**src/rtl/pilot_fifo_ctrl.sv**
```systemverilog
// pilot_fifo_ctrl: synchronous FIFO with req/ack echo and a software register window.
// Error flags, ERRCLR and irq are built only when PILOT_FIFO_ERR_EN is defined.
module pilot_fifo_ctrl #(
    parameter int WIDTH = 32,
    parameter int DEPTH = 8,
    parameter int CNT_W = $clog2(DEPTH) + 1
) (
    input  logic             clk,
    input  logic             rst_n,
    input  logic             req,
    output logic             ack,
    input  logic             fifo_push,
    input  logic [WIDTH-1:0] fifo_wdata,
    input  logic             fifo_pop,
    output logic [WIDTH-1:0] fifo_rdata,
    output logic             valid,
    output logic             fifo_full,
    output logic             fifo_empty,
    output logic             almost_full,
    input  logic             sw_we,
    input  logic [31:0]      sw_addr,
    input  logic [31:0]      sw_wdata,
    output logic [31:0]      sw_rdata,
    output logic             irq
);
    localparam int AW = $clog2(DEPTH);
    localparam logic [31:0] A_STATUS = 32'h0;
    localparam logic [31:0] A_CTRL   = 32'h4;
    localparam logic [31:0] A_ERRCLR = 32'h8;

    logic [WIDTH-1:0] mem [DEPTH];
    logic [AW-1:0]    wr_ptr;
    logic [AW-1:0]    rd_ptr;
    logic [CNT_W-1:0] count;
    logic             en;
    logic [7:0]       thresh;
    logic             ctrl_we;
    logic             flush;
    logic             push_ok;
    logic             pop_ok;
    logic             ovf;
    logic             unf;
    logic [31:0]      rd_mux;
    logic             unused_wdata;

    assign unused_wdata = ^{sw_wdata[31:16], sw_wdata[7:2]};

    assign fifo_full   = count == CNT_W'(DEPTH);
    assign fifo_empty  = count == '0;
    assign almost_full = 32'(count) >= 32'(thresh);

    assign ctrl_we = sw_we && (sw_addr == A_CTRL);
    assign flush   = ctrl_we && sw_wdata[1];
    assign pop_ok  = en && fifo_pop && !fifo_empty;
    assign push_ok = en && fifo_push && (!fifo_full || pop_ok);

    always_comb begin
        rd_mux = '0;
        case (sw_addr)
            A_STATUS: begin
                rd_mux[CNT_W-1:0] = count;
                rd_mux[16]        = fifo_full;
                rd_mux[17]        = fifo_empty;
                rd_mux[18]        = ovf;
                rd_mux[19]        = unf;
            end
            A_CTRL: begin
                rd_mux[0]    = en;
                rd_mux[15:8] = thresh;
            end
            default: ;
        endcase
    end

    always_ff @(posedge clk) begin
        if (!rst_n) begin
            ack        <= 1'b0;
            valid      <= 1'b0;
            fifo_rdata <= '0;
            sw_rdata   <= '0;
            en         <= 1'b0;
            thresh     <= '0;
            wr_ptr     <= '0;
            rd_ptr     <= '0;
            count      <= '0;
        end else begin
            ack      <= req;
            sw_rdata <= rd_mux;
            valid    <= pop_ok && !flush;
            if (ctrl_we) begin
                en     <= sw_wdata[0];
                thresh <= sw_wdata[15:8];
            end
            // flush wins over any same-cycle push or pop
            if (flush) begin
                wr_ptr <= '0;
                rd_ptr <= '0;
                count  <= '0;
            end else begin
                if (pop_ok) begin
                    fifo_rdata <= mem[rd_ptr];
                    rd_ptr     <= rd_ptr + AW'(1);
                end
                if (push_ok) begin
                    wr_ptr <= wr_ptr + AW'(1);
                end
                if (push_ok && !pop_ok) begin
                    count <= count + CNT_W'(1);
                end else if (pop_ok && !push_ok) begin
                    count <= count - CNT_W'(1);
                end
            end
        end
    end

    always_ff @(posedge clk) begin
        if (push_ok && !flush) begin
            mem[wr_ptr] <= fifo_wdata;
        end
    end

`ifdef PILOT_FIFO_ERR_EN
    logic errclr_we;
    logic ovf_nxt;
    logic unf_nxt;
    logic irq_q;

    assign errclr_we = sw_we && (sw_addr == A_ERRCLR);

    // a new error event beats a same-cycle clear
    always_comb begin
        ovf_nxt = ovf;
        unf_nxt = unf;
        if (errclr_we && sw_wdata[0]) ovf_nxt = 1'b0;
        if (errclr_we && sw_wdata[1]) unf_nxt = 1'b0;
        if (fifo_push && fifo_full && !pop_ok) ovf_nxt = 1'b1;
        if (fifo_pop && fifo_empty) unf_nxt = 1'b1;
    end

    always_ff @(posedge clk) begin
        if (!rst_n) begin
            ovf   <= 1'b0;
            unf   <= 1'b0;
            irq_q <= 1'b0;
        end else begin
            ovf   <= ovf_nxt;
            unf   <= unf_nxt;
            irq_q <= ovf_nxt | unf_nxt;
        end
    end

    assign irq = irq_q;
`else
    assign ovf = 1'b0;
    assign unf = 1'b0;
    assign irq = 1'b0;
`endif

endmodule

```
**config.mk**
```make
export PLATFORM = ihp-sg13g2
export DESIGN_NAME = pilot_fifo_ctrl
export DESIGN_NICKNAME = d
export VERILOG_FILES = /design/src/rtl/pilot_fifo_ctrl.sv
export SDC_FILE = /design/constraint.sdc
export NUM_CORES = 1
export LEC_CHECK = 0
export BUFFER_PORTS_ARGS = -buffer_cell sg13g2_buf_2
export CORE_AREA = 18 18 236 239
export CTS_CLUSTER_SIZE = 6
export DETAILED_ROUTE_END_ITERATION = 12
export DIE_AREA = 0 0 254 257
export PLACE_DENSITY = 0.82
export SYNTH_ARGS = -nofsm -noshare
export SYNTH_HDL_FRONTEND = slang
export SYNTH_SLANG_ARGS = --single-unit
```
**constraint.sdc**
```tcl
create_clock -name clk -period 1.9 [get_ports clk]
set_input_delay 0.285 -clock clk [delete_from_list [all_inputs] [get_ports clk]]
set_output_delay 0.285 -clock clk [all_outputs]
set_load 0.01 [all_outputs]
```
**ihp-sg13g2_excerpts/config.mk**
```make
# Excerpt of ihp-sg13g2/config.mk
# The design's config.mk overrides what is set with ?=.
export DONT_USE_CELLS += \
sg13g2_lgcp_1 \
sg13g2_sighold \
sg13g2_slgcp_1 \
sg13g2_dfrbp_2
export IO_PLACER_V ?= Metal2
export IO_PLACER_H ?= Metal3
export MIN_ROUTING_LAYER    ?= Metal2
export MAX_ROUTING_LAYER    ?= Metal5
```
**ihp-sg13g2_excerpts/tech.lef**
```lef
# Excerpt of ihp-sg13g2/lef/sg13g2_tech.lef
LAYER Metal1
  TYPE ROUTING ;
  DIRECTION HORIZONTAL ;
  PITCH 0.42 ;
  WIDTH 0.16 ;
END Metal1
LAYER Metal2
  TYPE ROUTING ;
  DIRECTION VERTICAL ;
  PITCH 0.48 ;
  WIDTH 0.20 ;
END Metal2
LAYER Metal3
  TYPE ROUTING ;
  DIRECTION HORIZONTAL ;
  PITCH 0.42 ;
  WIDTH 0.20 ;
END Metal3
LAYER Metal4
  TYPE ROUTING ;
  DIRECTION VERTICAL ;
  PITCH 0.48 ;
  WIDTH 0.20 ;
END Metal4
LAYER Metal5
  TYPE ROUTING ;
  DIRECTION HORIZONTAL ;
  PITCH 0.42 ;
  WIDTH 0.20 ;
END Metal5
# Excerpt of ihp-sg13g2/lef/sg13g2_stdcell.lef
SITE CoreSite
  CLASS CORE ;
  SIZE 0.48 BY 3.78 ;
END CoreSite
```
**ihp-sg13g2_excerpts/setRC.tcl**
```tcl
# Excerpt of ihp-sg13g2/setRC.tcl
# Resistance in kohm and capacitance in pF, per um of wire. Final timing uses extracted values instead.
set_layer_rc -layer Metal2 -resistance 2.53519E-03 -capacitance 1.69121E-04
set_layer_rc -layer Metal3 -resistance 1.54329E-03 -capacitance 1.82832E-04
set_layer_rc -layer Metal4 -resistance 6.31424E-04 -capacitance 1.66454E-04
set_layer_rc -layer Metal5 -resistance 6.84051E-04 -capacitance 8.57431E-05
set_wire_rc -signal -resistance 2.07259E-03 -capacitance 1.73072E-04
set_wire_rc -clock -resistance 2.48603E-03 -capacitance 1.44812E-04
```
**ihp-sg13g2_excerpts/cells.lib**
```liberty
/* An excerpt, not the whole library; the values are those that the flow read. Cells: for some kinds
   of gate, the type with the most total area after synthesis (run 1). Some cells of the worst setup
   path after synthesis (run 1) are included. Some of that path's arcs have their delay table, with
   only the index points near the path's slews and loads. Of an arc's conditions, only those that
   set its delay on the path are kept. Other cells, attributes and tables are omitted. */
/* ihp-sg13g2/lib/sg13g2_stdcell_typ_1p20V_25C.lib */
library (sg13g2_stdcell_typ_1p20V_25C) {
  delay_model : table_lookup;
  capacitive_load_unit (1,pf);
  leakage_power_unit : "1pW";
  time_unit : "1ns";
  voltage_unit : "1V";
  nom_temperature : 25;
  nom_voltage : 1.2;
  operating_conditions (sg13g2_stdcell_typ_1p20V_25C) {
    process : 1;
    temperature : 25;
    voltage : 1.2;
  }
  lu_table_template (TIMING_DELAY_7x7ds1) {
    variable_1 : input_net_transition;
    variable_2 : total_output_net_capacitance;
  }
  cell (sg13g2_and3_1) {
    area : 12.7008;
    pin (X) {
      direction : "output";
      function : "(A*B*C)";
      max_capacitance : 0.3;
      timing () {
        related_pin : "B";
        timing_sense : positive_unate;
        timing_type : combinational;
        cell_fall (TIMING_DELAY_7x7ds1) {
          index_1 ("0.0186, 0.0966, 0.174");
          index_2 ("0.001, 0.0234");
          values ( \
            "0.0656577, 0.1233", \
            "0.102498, 0.161188", \
            "0.126763, 0.187159" \
          );
        }
      }
    }
    pin (A) {
      direction : "input";
      capacitance : 0.00253572;
    }
    pin (B) {
      direction : "input";
      capacitance : 0.00251441;
    }
    pin (C) {
      direction : "input";
      capacitance : 0.00252248;
    }
  }
  cell (sg13g2_buf_8) {
    area : 23.5872;
    cell_leakage_power : 692.69;
    pin (X) {
      direction : "output";
      function : "A";
      max_capacitance : 2.4;
      timing () {
        related_pin : "A";
        timing_sense : positive_unate;
        timing_type : combinational;
        cell_rise (TIMING_DELAY_7x7ds1) {
          index_1 ("0.3294, 0.6408, 1.263");
          index_2 ("0.001, 0.1872, 0.312");
          values ( \
            "0.153844, 0.234287, 0.277558", \
            "0.202884, 0.292883, 0.335451", \
            "0.269509, 0.377137, 0.419155" \
          );
        }
      }
    }
    pin (A) {
      direction : "input";
      capacitance : 0.00856578;
    }
  }
  cell (sg13g2_dfrbpq_1) {
    area : 48.9888;
    cell_leakage_power : 510.516;
    pin (Q) {
      direction : "output";
      function : "IQ";
      max_capacitance : 0.3;
    }
    pin (CLK) {
      direction : "input";
      capacitance : 0.00276968;
    }
    pin (D) {
      direction : "input";
      capacitance : 0.00141962;
    }
    pin (RESET_B) {
      direction : "input";
      capacitance : 0.00508666;
    }
    ff (IQ,IQN) {
      clear : "RESET_B'";
      clocked_on : "CLK";
      next_state : "D";
    }
  }
  cell (sg13g2_mux2_1) {
    area : 18.144;
    cell_leakage_power : 246.339;
    pin (X) {
      direction : "output";
      function : "(!S*A0)+(S*A1)";
      max_capacitance : 0.3;
      timing () {
        related_pin : "S";
        timing_sense : negative_unate;
        timing_type : combinational;
        when : "(A0 * !A1)";
        cell_fall (TIMING_DELAY_7x7ds1) {
          index_1 ("0.0186, 0.0966, 0.174");
          index_2 ("0.001, 0.0234, 0.039");
          values ( \
            "0.138607, 0.204684, 0.240811", \
            "0.171992, 0.237997, 0.274246", \
            "0.193266, 0.259153, 0.295551" \
          );
        }
      }
    }
    pin (A0) {
      direction : "input";
      capacitance : 0.00278055;
    }
    pin (A1) {
      direction : "input";
      capacitance : 0.00288461;
    }
    pin (S) {
      direction : "input";
      capacitance : 0.00505031;
    }
  }
  cell (sg13g2_nor4_2) {
    area : 21.7728;
    pin (Y) {
      direction : "output";
      function : "!(A+B+C+D)";
      max_capacitance : 0.6;
      timing () {
        related_pin : "C";
        timing_sense : negative_unate;
        timing_type : combinational;
        cell_rise (TIMING_DELAY_7x7ds1) {
          index_1 ("0.0186, 0.0966");
          index_2 ("0.001, 0.0468");
          values ( \
            "0.0914896, 0.366506", \
            "0.115165, 0.392629" \
          );
        }
      }
    }
    pin (A) {
      direction : "input";
      capacitance : 0.00575888;
    }
    pin (B) {
      direction : "input";
      capacitance : 0.00571716;
    }
    pin (C) {
      direction : "input";
      capacitance : 0.00567206;
    }
    pin (D) {
      direction : "input";
      capacitance : 0.00553397;
    }
  }
}
```
After elaboration in Yosys (flattened, before gate mapping)
Memory sizes are Yosys's and may differ from the RTL's. A register that Yosys moved wholly into a read port is not among the register bits.
Index checks and enable logic that the tools add are counted.
{"block": "totals", "reg_bits": 53, "ramBits": 256, "inputBits": 102, "output_inout_bits": 70, "wordCells": 50, "mem_count": 1}
{"block": "classes", "addsub": 4, "order_cmp": 1, "eq_ne": 2, "muxes": 5, "bitwise_logic": 2, "reduce_logical": 24}
{"name": "mem", "words": 8, "width": 32, "rd": 1, "rd_clocked_by_memory_dff": 1, "wr": 1, "line_no": "31", "rtl": "logic [WIDTH-1:0] mem [DEPTH];"}
{"cell": "32-bit by 3-bit == test with 1-bit output (second input constant)", "n": 1}
{"cell": "32-bit zero test", "n": 1}
{"cell": "1-bit logical AND", "n": 10}
{"cell": "4-bit by 8-bit >= comparator with 1-bit output", "n": 1}
{"cell": "4-bit two-way mux", "n": 2}
{"cell": "3-bit by 1-bit adder with 3-bit output (second input constant)", "n": 2}
{"cell": "1-bit zero test", "n": 6}
{"cell": "2-bit AND reduction", "n": 3}
{"cell": "4-bit by 1-bit adder with 4-bit output (second input constant)", "n": 1}
{"cell": "4-bit == test (second input constant)", "n": 1}
{"cell": "4-bit zero test", "n": 1}
{"cell": "4-bit by 1-bit subtractor with 4-bit output (second input constant)", "n": 1}
{"cell": "1-bit two-way mux", "n": 2}
{"cell": "1-bit NOT", "n": 2}
{"cell": "1-bit case mux with 2 select lines", "n": 1}
{"cell": "2-bit nonzero test", "n": 1}
{"cell": "2-bit OR reduction", "n": 1}
{"cell": "1-bit logical OR", "n": 1}

Logic depth before layout (Yosys ltp)
Gate-level depths: netlist (run 1).
{"block": "logic_depth", "ltp_word": 9, "mapped_depth": 9, "mapped_depth_nobuf": 5}

Least setup slack after synthesis (run 1)
OpenSTA, ideal clock, no wires.
{"block": "synth_path", "path_type": "input to register", "start": "input sw_addr[31]", "end": "memory mem[1][10]", "setup_time_ns": 0.122, "t_arrival_ns": 1.311, "required_ns": 1.778, "slack_ns": 0.467, "path_stages": 8, "n_path_buf": 3, "cell_sequence": "nor4_1 > and4_1 > and3_1 > buf_8 > buf_8 > nor4_2 > buf_8 > mux2_1"}
{"block": "synth_between", "elab_chain_cells": 7}
{"item": "start: declaration", "line_no": "21", "rtl": "input logic [31:0] sw_addr,"}
{"item": "32-bit by 3-bit == test with 1-bit output", "line_no": "52", "rtl": "assign ctrl_we = sw_we && (sw_addr == A_CTRL);"}
{"item": "1-bit logical AND", "line_no": "52"}
{"item": "1-bit logical AND", "line_no": "53", "rtl": "assign flush = ctrl_we && sw_wdata[1];"}
{"item": "1-bit zero test", "line_no": "117", "rtl": "if (push_ok && !flush) begin"}
{"item": "1-bit logical AND", "line_no": "117"}
{"item": "1-bit two-way mux", "line_no": "117"}
{"item": "1-bit two-way mux (implied by the code)", "line_no": "118", "rtl": "mem[wr_ptr] <= fifo_wdata;"}
{"item": "end: declaration", "line_no": "31"}
No other way between the ends.

Worst setup path after layout (run 1)
{"block": "layout_path", "start": "register count[0]", "end": "memory mem[7][25]"}
{"block": "layout_between", "elab_chain_cells": 8, "word_cells_on_any_way": 10, "classes_between": "eq/ne (1); mux (2); reduce/logical (7)"}
{"item": "start: declaration", "line_no": "34", "rtl": "logic [CNT_W-1:0] count;"}
{"item": "start signal: assignment", "line_no": "108", "rtl": "count <= count + CNT_W'(1);"}
{"item": "start signal: assignment", "line_no": "110", "rtl": "count <= count - CNT_W'(1);"}
{"item": "4-bit zero test", "line_no": "49", "rtl": "assign fifo_empty = count == '0;"}
{"item": "1-bit zero test", "line_no": "54", "rtl": "assign pop_ok = en && fifo_pop && !fifo_empty;"}
{"item": "1-bit logical AND", "line_no": "54"}
{"item": "1-bit logical OR *", "line_no": "55", "rtl": "assign push_ok = en && fifo_push && (!fifo_full || pop_ok);"}
{"item": "1-bit logical AND *", "line_no": "55"}
{"item": "1-bit logical AND *", "line_no": "117"}
{"item": "1-bit two-way mux *", "line_no": "117"}
{"item": "1-bit two-way mux (implied by the code) *", "line_no": "118"}
Mark *: on every way between the ends. The rest lies on a longest branch, timed or not.

Cells and area after synthesis (run 1), for the excerpt's cell types
{"cell_type": "dfrbpq_1", "n": 323, "area_um2": 15823.4}
{"cell_type": "mux2_1", "n": 286, "area_um2": 5189.2}
{"cell_type": "buf_8", "n": 28, "area_um2": 660.4}
{"cell_type": "nor4_2", "n": 5, "area_um2": 108.9}
{"cell_type": "and3_1", "n": 4, "area_um2": 50.8}
{"cell_type": "other types (30)", "n": 393, "area_um2": 5475.9}
{"cell_type": "all cells", "n": 1039, "area_um2": 27308.5}

Slew, load and delay along the worst setup path after synthesis (run 1)
OpenSTA, ideal clock, no wires.
{"block": "synth_launch", "path_type": "input to register", "input_arrival_ns": 0.2850}
{"cell_type": "nor4_1", "arc": "B to Y", "edge_in_out": "rise to fall", "input_transition_ns": 0.0000, "fanout": 2, "output_load_pF": 0.0054, "cell_delay_ns": 0.0321}
{"cell_type": "and4_1", "arc": "C to X", "edge_in_out": "fall to fall", "input_transition_ns": 0.0321, "fanout": 3, "output_load_pF": 0.0078, "cell_delay_ns": 0.0976}
{"cell_type": "and3_1", "arc": "B to X", "edge_in_out": "fall to fall", "input_transition_ns": 0.0384, "fanout": 1, "output_load_pF": 0.0084, "cell_delay_ns": 0.0942}
{"cell_type": "buf_8", "arc": "A to X", "edge_in_out": "fall to fall", "input_transition_ns": 0.0383, "fanout": 5, "output_load_pF": 0.0248, "cell_delay_ns": 0.0809}
{"cell_type": "buf_8", "arc": "A to X", "edge_in_out": "fall to fall", "input_transition_ns": 0.0255, "fanout": 10, "output_load_pF": 0.0365, "cell_delay_ns": 0.0788}
{"cell_type": "nor4_2", "arc": "C to Y", "edge_in_out": "fall to rise", "input_transition_ns": 0.0294, "fanout": 5, "output_load_pF": 0.0363, "cell_delay_ns": 0.3070}
{"cell_type": "buf_8", "arc": "A to X", "edge_in_out": "rise to rise", "input_transition_ns": 0.3631, "fanout": 10, "output_load_pF": 0.0510, "cell_delay_ns": 0.1810}
{"cell_type": "mux2_1", "arc": "S to X", "edge_in_out": "rise to fall", "input_transition_ns": 0.0523, "fanout": 1, "output_load_pF": 0.0014, "cell_delay_ns": 0.1543}
{"block": "synth_path_end", "t_arrival_ns": 1.3109, "required_ns": 1.7782, "slack_ns": 0.4673}

==> flow_metrics.tcl, run 1 <==
set metrics [dict create \
    status "complete, no violations" \
    worstMarginPinSlew_ns 0.452 \
    clkTransAtPathRegs_ns 0.02 \
    gp_congestion 0.569 \
    p_per_area_mw_per_mm2 486 \
    crit_chain "nor3_2, nand3b_1, nand4_1, nor3_2, buf_2, mux2_1" \
    fillers 1944 \
    routedWlPerCell_um 30.5 \
    clock_sinks 323 \
    die_area_mm2 0.0653 \
    reg2reg_slack_ns 0.14 \
    port_buffers 130 \
    maxSlewViolCount 0 \
    cts_resized 0 \
    crit_arrival_ns 1.96 \
    grt_max_degree 9 \
    fin_crit_ns 1.76 \
    slowest_stage "nor3_2" \
    period_share_pct 92.6 \
    drtPass1Iterations 4 \
    hold_path_class "in2reg" \
    ys_seq_elements 323 \
    ys_types 35 \
    holdBufCountCts 0 \
    drv_fanout 0 \
    fin_skew_ns 0.00722 \
    core_area_mm2 0.0477 \
    synth_ff_type "dfrbpq_1" \
    fin_nets 1658 \
    vias 9080 \
    post-cts-setup-buffers 0 \
    critPathLaunchType "flop" \
    ant_nets 0 \
    cpMostUsedCell "nor3_2" \
    antenna_found_initial 0 \
    vdd_drop_max_mv 8.93 \
    drt_iter0_drc 425 \
    path_max_fanout 8 \
    crit_path_end_kind "flop" \
    tns_ns 0 \
    yosys_warnings 1 \
    metal4_length_um 1000 \
    die_h_um 257 \
    report.final.setup_viol 0 \
    rsz0062_at_grt "no" \
    hold_violations 0 \
    cts-buffers-inserted 63 \
    critical_path.max_stage_delay_ns 0.44 \
    rows 58 \
    wl_metal2_um 25300 \
    pin_count 172 \
    avgSynthCellArea_um2 26.3 \
    clk_latency_ns 0.32 \
    drc 0 \
    worstPathRequired_ns 2.10 \
    critical_path_buf_inv_count 1 \
    cts_buffer_depth 3 \
    diodes 0 \
    grt_pass1_wl_um 73200 \
    synth_area_leader_cell "dfrbpq_1" \
    grtUsageTotal_pct 9.59 \
    fmax_mhz 569 \
    cts-htree-levels 3 \
    clockRootBuffer "buf_8" \
    die_x_um 254 \
    dpl.hpwl_um 34700 \
    syn_inst 1039 \
    synth_top_cell_area_share_pct 57.9 \
    metal3_length_um 21200 \
    grt_pass1_vias 9904 \
    grt_overflow_total 0 \
    cts_tree "built" \
    tap_cells 0 \
    drive_gt1_share_pct 16.2 \
    initial_core_util_pct 57.3 \
    ys_top_cells_by_area "dfrbpq_1 (58%), mux2_1 (19%), mux4_1 (8.9%)" \
    maxSlewHeadroom_pct 82.0 \
    seq_area_frac_synth_pct 57.9 \
    leakagePower_nw 1150 \
    hold_ws_ns 0.114 \
    viasPerCell 5.83 \
    synth.cell_area_mm2 0.0273 \
    cp_top_family "simple AND/OR/NAND/NOR gates" \
    drv_cap 0 \
    areaGrowthSynthToFinish_pct 21.6 \
    drt_wl_total_um 47500 \
    critPathKind "reg2reg" \
]
-- power breakdown --
part | switching (W) | internal (W) | total, W
Clock | 0.00212 | 0.00459 | 0.00671
Combinational | 0.000160 | 0.0000477 | 0.000208
Sequential | 0.000000122 | 0.00922 | 0.00922
-- state kept, by name, indices dropped and copies added, names as in the netlist --
signal,flops
ack,1
sw_rdata,14
valid,1
thresh,8
fifo_rdata,32
mem,256
rd_ptr,3
wr_ptr,3
en,1
count,4
-- per-stage QoR --
step | instances | power (W) | utilization, % | setup slack, ns | cell area [um2]
floorplan | 1379 | 0.00943 | - | 0.467 | 29800
CTS | 1557 | 0.0162 | 69.6 | 0.175 | 33200
finish | 1557 | 0.0161 | 69.6 | 0.141 | 33200
detailed placement | 1491 | 0.00948 | 63.9 | 0.0562 | 30400
global placement | 1491 | 0.00948 | 63.9 | 0.0908 | 30400
global route | 1557 | 0.0164 | 69.6 | 0.0201 | 33200
-- Yosys cell counts (3+ instances only) --
library cell and number:
nand3b_1 3, nor3_1 69, buf_1 50, a21oi_1 43
xnor2_1 6, dfrbpq_1 323, nand2b_1 11, mux2_2 4
and4_1 4, buf_8 28, nor2_1 16, nand2_1 12
nor4_1 8, buf_2 48, xor2_1 3, nor4_2 5
mux4_1 64, mux2_1 286, and2_1 12, nand3_1 7
nor2b_1 3, inv_1 10, and3_1 4, o21ai_1 3
nand4_1 4
-- logic make-up after synthesis --
logic type	Yosys count	synth area share, %
AOI/OAI and AO/OA	47	1.58
other	2	0.0532
xor gates and xnor gates	9	0.478
and+or+nand+nor	165	5.91
muxes	354	28.2
DFF	323	57.9
buffers and inverters	139	5.81
-- placed cells by master, fill, tap and decap left out, drive strengths merged, types with 6 or more instances in the layout --
cell type | netlist | routed
inv | 10 | 11
nand2 | 13 | 13
nor4 | 13 | 13
tielo | 1 | 19
mux4 | 64 | 64
tiehi | 1 | 323
mux2 | 290 | 290
and2 | 12 | 12
buf | 129 | 306
dfrbpq | 323 | 323
nand2b | 11 | 11
nand3 | 7 | 7
a21oi | 43 | 43
nor2 | 16 | 16
xnor2 | 6 | 6
nor3 | 71 | 71
-- worst paths after layout --
path,start,endpoint,depth (start not counted)
worst min-delay path,req,ack,2
worst max-delay path,count[0],mem[7][25],6
worst max register to register,count[0],mem[7][25],6
worst min register to register,thresh[7],sw_rdata[15],1
-- final cells by class --
type / count / area, um2 / share of cell area, %
flip-flops and latches: 323 / 15800 / 47.7
multi-input cells: 575 / 9880 / 29.8
clock buffers: 65 / 2750 / 8.29
tie cells: 342 / 2480 / 7.48
repair buffers: 241 / 2200 / 6.61
inverters: 10 / 54.4 / 0.164
clock inverters: 1 / 5.44 / 0.0164
-- metal layers --
| layer | global-route usage, % | vias to the layer above | part of all wire [%] |
|---|---|---|---|
| Metal2 | 24.4 | 4160 | 53 |
| Metal4 | 0 | 2 | 2.1 |
| Metal1 | - | 4772 | - |
| Metal3 | 15.0 | 146 | 45 |
| Metal5 | 0 | - | 0.0084 |
-- worst reg2reg max path, stage delays in order, from the launching register on --
cell and delay, ns:
dfrbpq_1 0.25, nor3_2 0.08, nand3b_1 0.10, nand4_1 0.29
nor3_2 0.44, buf_2 0.28, mux2_1 0.20
Power figures use the tool's default switching activity.
==> inputs of run 2 (changes only) <==
--- a/config.mk
+++ b/config.mk
@@ -6,11 +6,11 @@
 export NUM_CORES = 1
 export LEC_CHECK = 0
 export BUFFER_PORTS_ARGS = -buffer_cell sg13g2_buf_2
-export CORE_AREA = 18 18 236 239
+export CORE_AREA = 18 18 321 324
 export CTS_CLUSTER_SIZE = 6
 export DETAILED_ROUTE_END_ITERATION = 12
-export DIE_AREA = 0 0 254 257
-export PLACE_DENSITY = 0.82
+export DIE_AREA = 0 0 339 342
+export PLACE_DENSITY = 0.48
 export SYNTH_ARGS = -nofsm -noshare
 export SYNTH_HDL_FRONTEND = slang
 export SYNTH_SLANG_ARGS = --single-unit
==> run 2 against run 1 <==
Sequential share of layout area is 0.61 points lower. First-iteration DRC count is 43% lower. Setup slack better by 0.14 ns. Clock skew is 0.00068 ns lower. Wire length is 9.2% higher. Power is 3.1% higher. Cell area is 1.3% higher. Via count is 4.6% lower. Fmax is 8.4% higher. Worst hold slack better by 0.042 ns. Largest power group unchanged.
==> flow_metrics.tcl, run 2 (same netlist as run 1, synthesis figures left out) <==
set metrics [dict create \
    status "complete, no violations" \
    gp_congestion 0.532 \
    p_sw_w 0.00240 \
    report.final.setup_viol 0 \
    worstMarginPinSlew_ns 0.337 \
    crit_chain "buf_2, nor4_1, and4_1, and3_1, buf_1, buf_1, nor3_1, nor3_1" \
    rsz0062_at_grt "no" \
    reg_top3 "mem x256, fifo_rdata x32, sw_rdata x14" \
    hold_path_class "in2reg" \
    maxSlewHeadroom_pct 86.6 \
    leakagePower_nw 3830 \
    initial_core_util_pct 29.9 \
    maxSlewViolCount 0 \
    drv_cap 0 \
    core_area_mm2 0.0914 \
    slowest_stage "buf_1" \
    mostFrequentLayoutCells "dfrbpq_1 (323), tiehi (323), mux2_1 (286)" \
    drv_fanout 0 \
    cts-htree-levels 3 \
    die_area_mm2 0.116 \
    tns_ns 0 \
    areaGrowthSynthToFinish_pct 23.1 \
    fin_crit_ns 1.62 \
    rows 80 \
    critPathKind "in2reg" \
    drt_iter0_drc 244 \
    cts_tree "built" \
    ant_nets 0 \
    critPathLaunchType "input pin" \
    viasPerCell 5.51 \
    fin_skew_ns 0.00654 \
    r2r_start "rd_ptr[2]" \
    final_area_mm2 0.0336 \
    die_x_um 339 \
    port_buffers 130 \
    reg2reg_slack_ns 0.32 \
    cts_buffer_depth 3 \
    grtUsageTotal_pct 5.84 \
    die_h_um 342 \
    antenna_found_initial 0 \
    diodes 0 \
    clk_latency_ns 0.29 \
    placed_area_mm2 0.0307 \
    drive_gt1_share_pct 16.5 \
    setup_ws_ns 0.277 \
    grt_overflow_total 0 \
    post-cts-setup-buffers 0 \
    rr_endpoint "fifo_rdata[23]" \
    largest_reg_flops 256 \
    clockRootBuffer "buf_16" \
    pin_count 172 \
    hold_ws_ns 0.156 \
    fmax_mhz 616 \
    combPwrFrac_pct 1.2 \
    holdBufCountCts 0 \
    routedWlPerCell_um 33.0 \
    drc 0 \
    endpoint "fifo_rdata[4]" \
    tap_cells 0 \
    clock_sinks 323 \
    p_per_area_mw_per_mm2 495 \
    rr_worst_depth 8 \
    grt_pass1_wl_um 76900 \
    drt_wl_total_um 51900 \
    switching_share_pct 14.4 \
    grt_max_degree 9 \
    dpl.hpwl_um 38400 \
    seqPwrFrac_pct 55.4 \
    dp_slack_ns 0.00795 \
    path_max_fanout 8 \
    cts_resized 0 \
    fin_nets 1674 \
    crit_start "sw_addr[18]" \
    clockPowerShare_pct 43.3 \
    period_share_pct 85.4 \
    crit_path_end_kind "flop" \
    vias 8666 \
    critical_path.max_stage_delay_ns 0.29 \
    p_total_w 0.0166 \
    drtPass1Iterations 4 \
    crit_arrival_ns 1.76 \
    grt_pass1_vias 9870 \
    p_int_w 0.0142 \
    largest-register "mem" \
    clkTransAtPathRegs_ns 0.02 \
    worstPathRequired_ns 2.04 \
    hold_violations 0 \
    vdd_drop_max_mv 6.61 \
    cts-buffers-inserted 63 \
]
[run 2: changes by cell type in the layout (fill, tap and decap cells not counted)]
cell	change
buf_16	+9
buf_8	-3
buf_2	-3
buf_4	+4
buf_1	+9
[run 2: routing by layer]
metal / GRT usage [%] / vias to the layer above / wire, um
Metal5: 0 / - / 0
Metal3: 10.5 / 18 / 25500
Metal2: 13.1 / 3831 / 26300
Metal1: - / 4817 / -
Metal4: 0 / 0 / 109
[run 2: cell type report]
| type | instances | area [um2] |
|---|---|---|
| inverter | 10 | 54.4 |
| fill | 5546 | 57800 |
| multi-input combinational | 575 | 9880 |
| tie | 342 | 2480 |
| timing repair buffer | 257 | 2430 |
| sequential | 323 | 15800 |
| clock inverter | 1 | 5.44 |
| clock buffer | 65 | 2950 |
[run 2: power groups by stage]
stage | logic (W) | clock network, W | registers (W)
global placement | 0.000194 | 0 | 0.00929
CTS | 0.000195 | 0.00732 | 0.00922
floorplan | 0.000136 | 0 | 0.00929
finish | 0.000203 | 0.00721 | 0.00922
detailed placement | 0.000195 | 0 | 0.00929
global route | 0.000235 | 0.00759 | 0.00921
[run 2: how the worst min path moves through the flow]
stage / slack (ns) / startpoint / cells after the start / end
detailed placement: 0.28 / thresh[7] / 1 / sw_rdata[15]
global placement: 0.28 / thresh[4] / 1 / sw_rdata[12]
finish: 0.16 / req / 2 / ack
floorplan: 0.26 / thresh[0] / 1 / sw_rdata[8]
global route: 0.09 / req / 2 / ack
CTS: 0.1 / req / 2 / ack
[run 2: stage by stage]
step | cells | utilization (%)
after global routing | 1573 | 36.8
after global placement | 1506 | 33.5
after CTS | 1573 | 36.8
after floorplan | 1379 | -
after detailed placement | 1507 | 33.5
final | 1573 | 36.8
[run 2: critical path, delay by kind of cell]
family / cells / cell delay, ns
buf+inv: 3 / 0.58
simple gates: 5 / 0.91
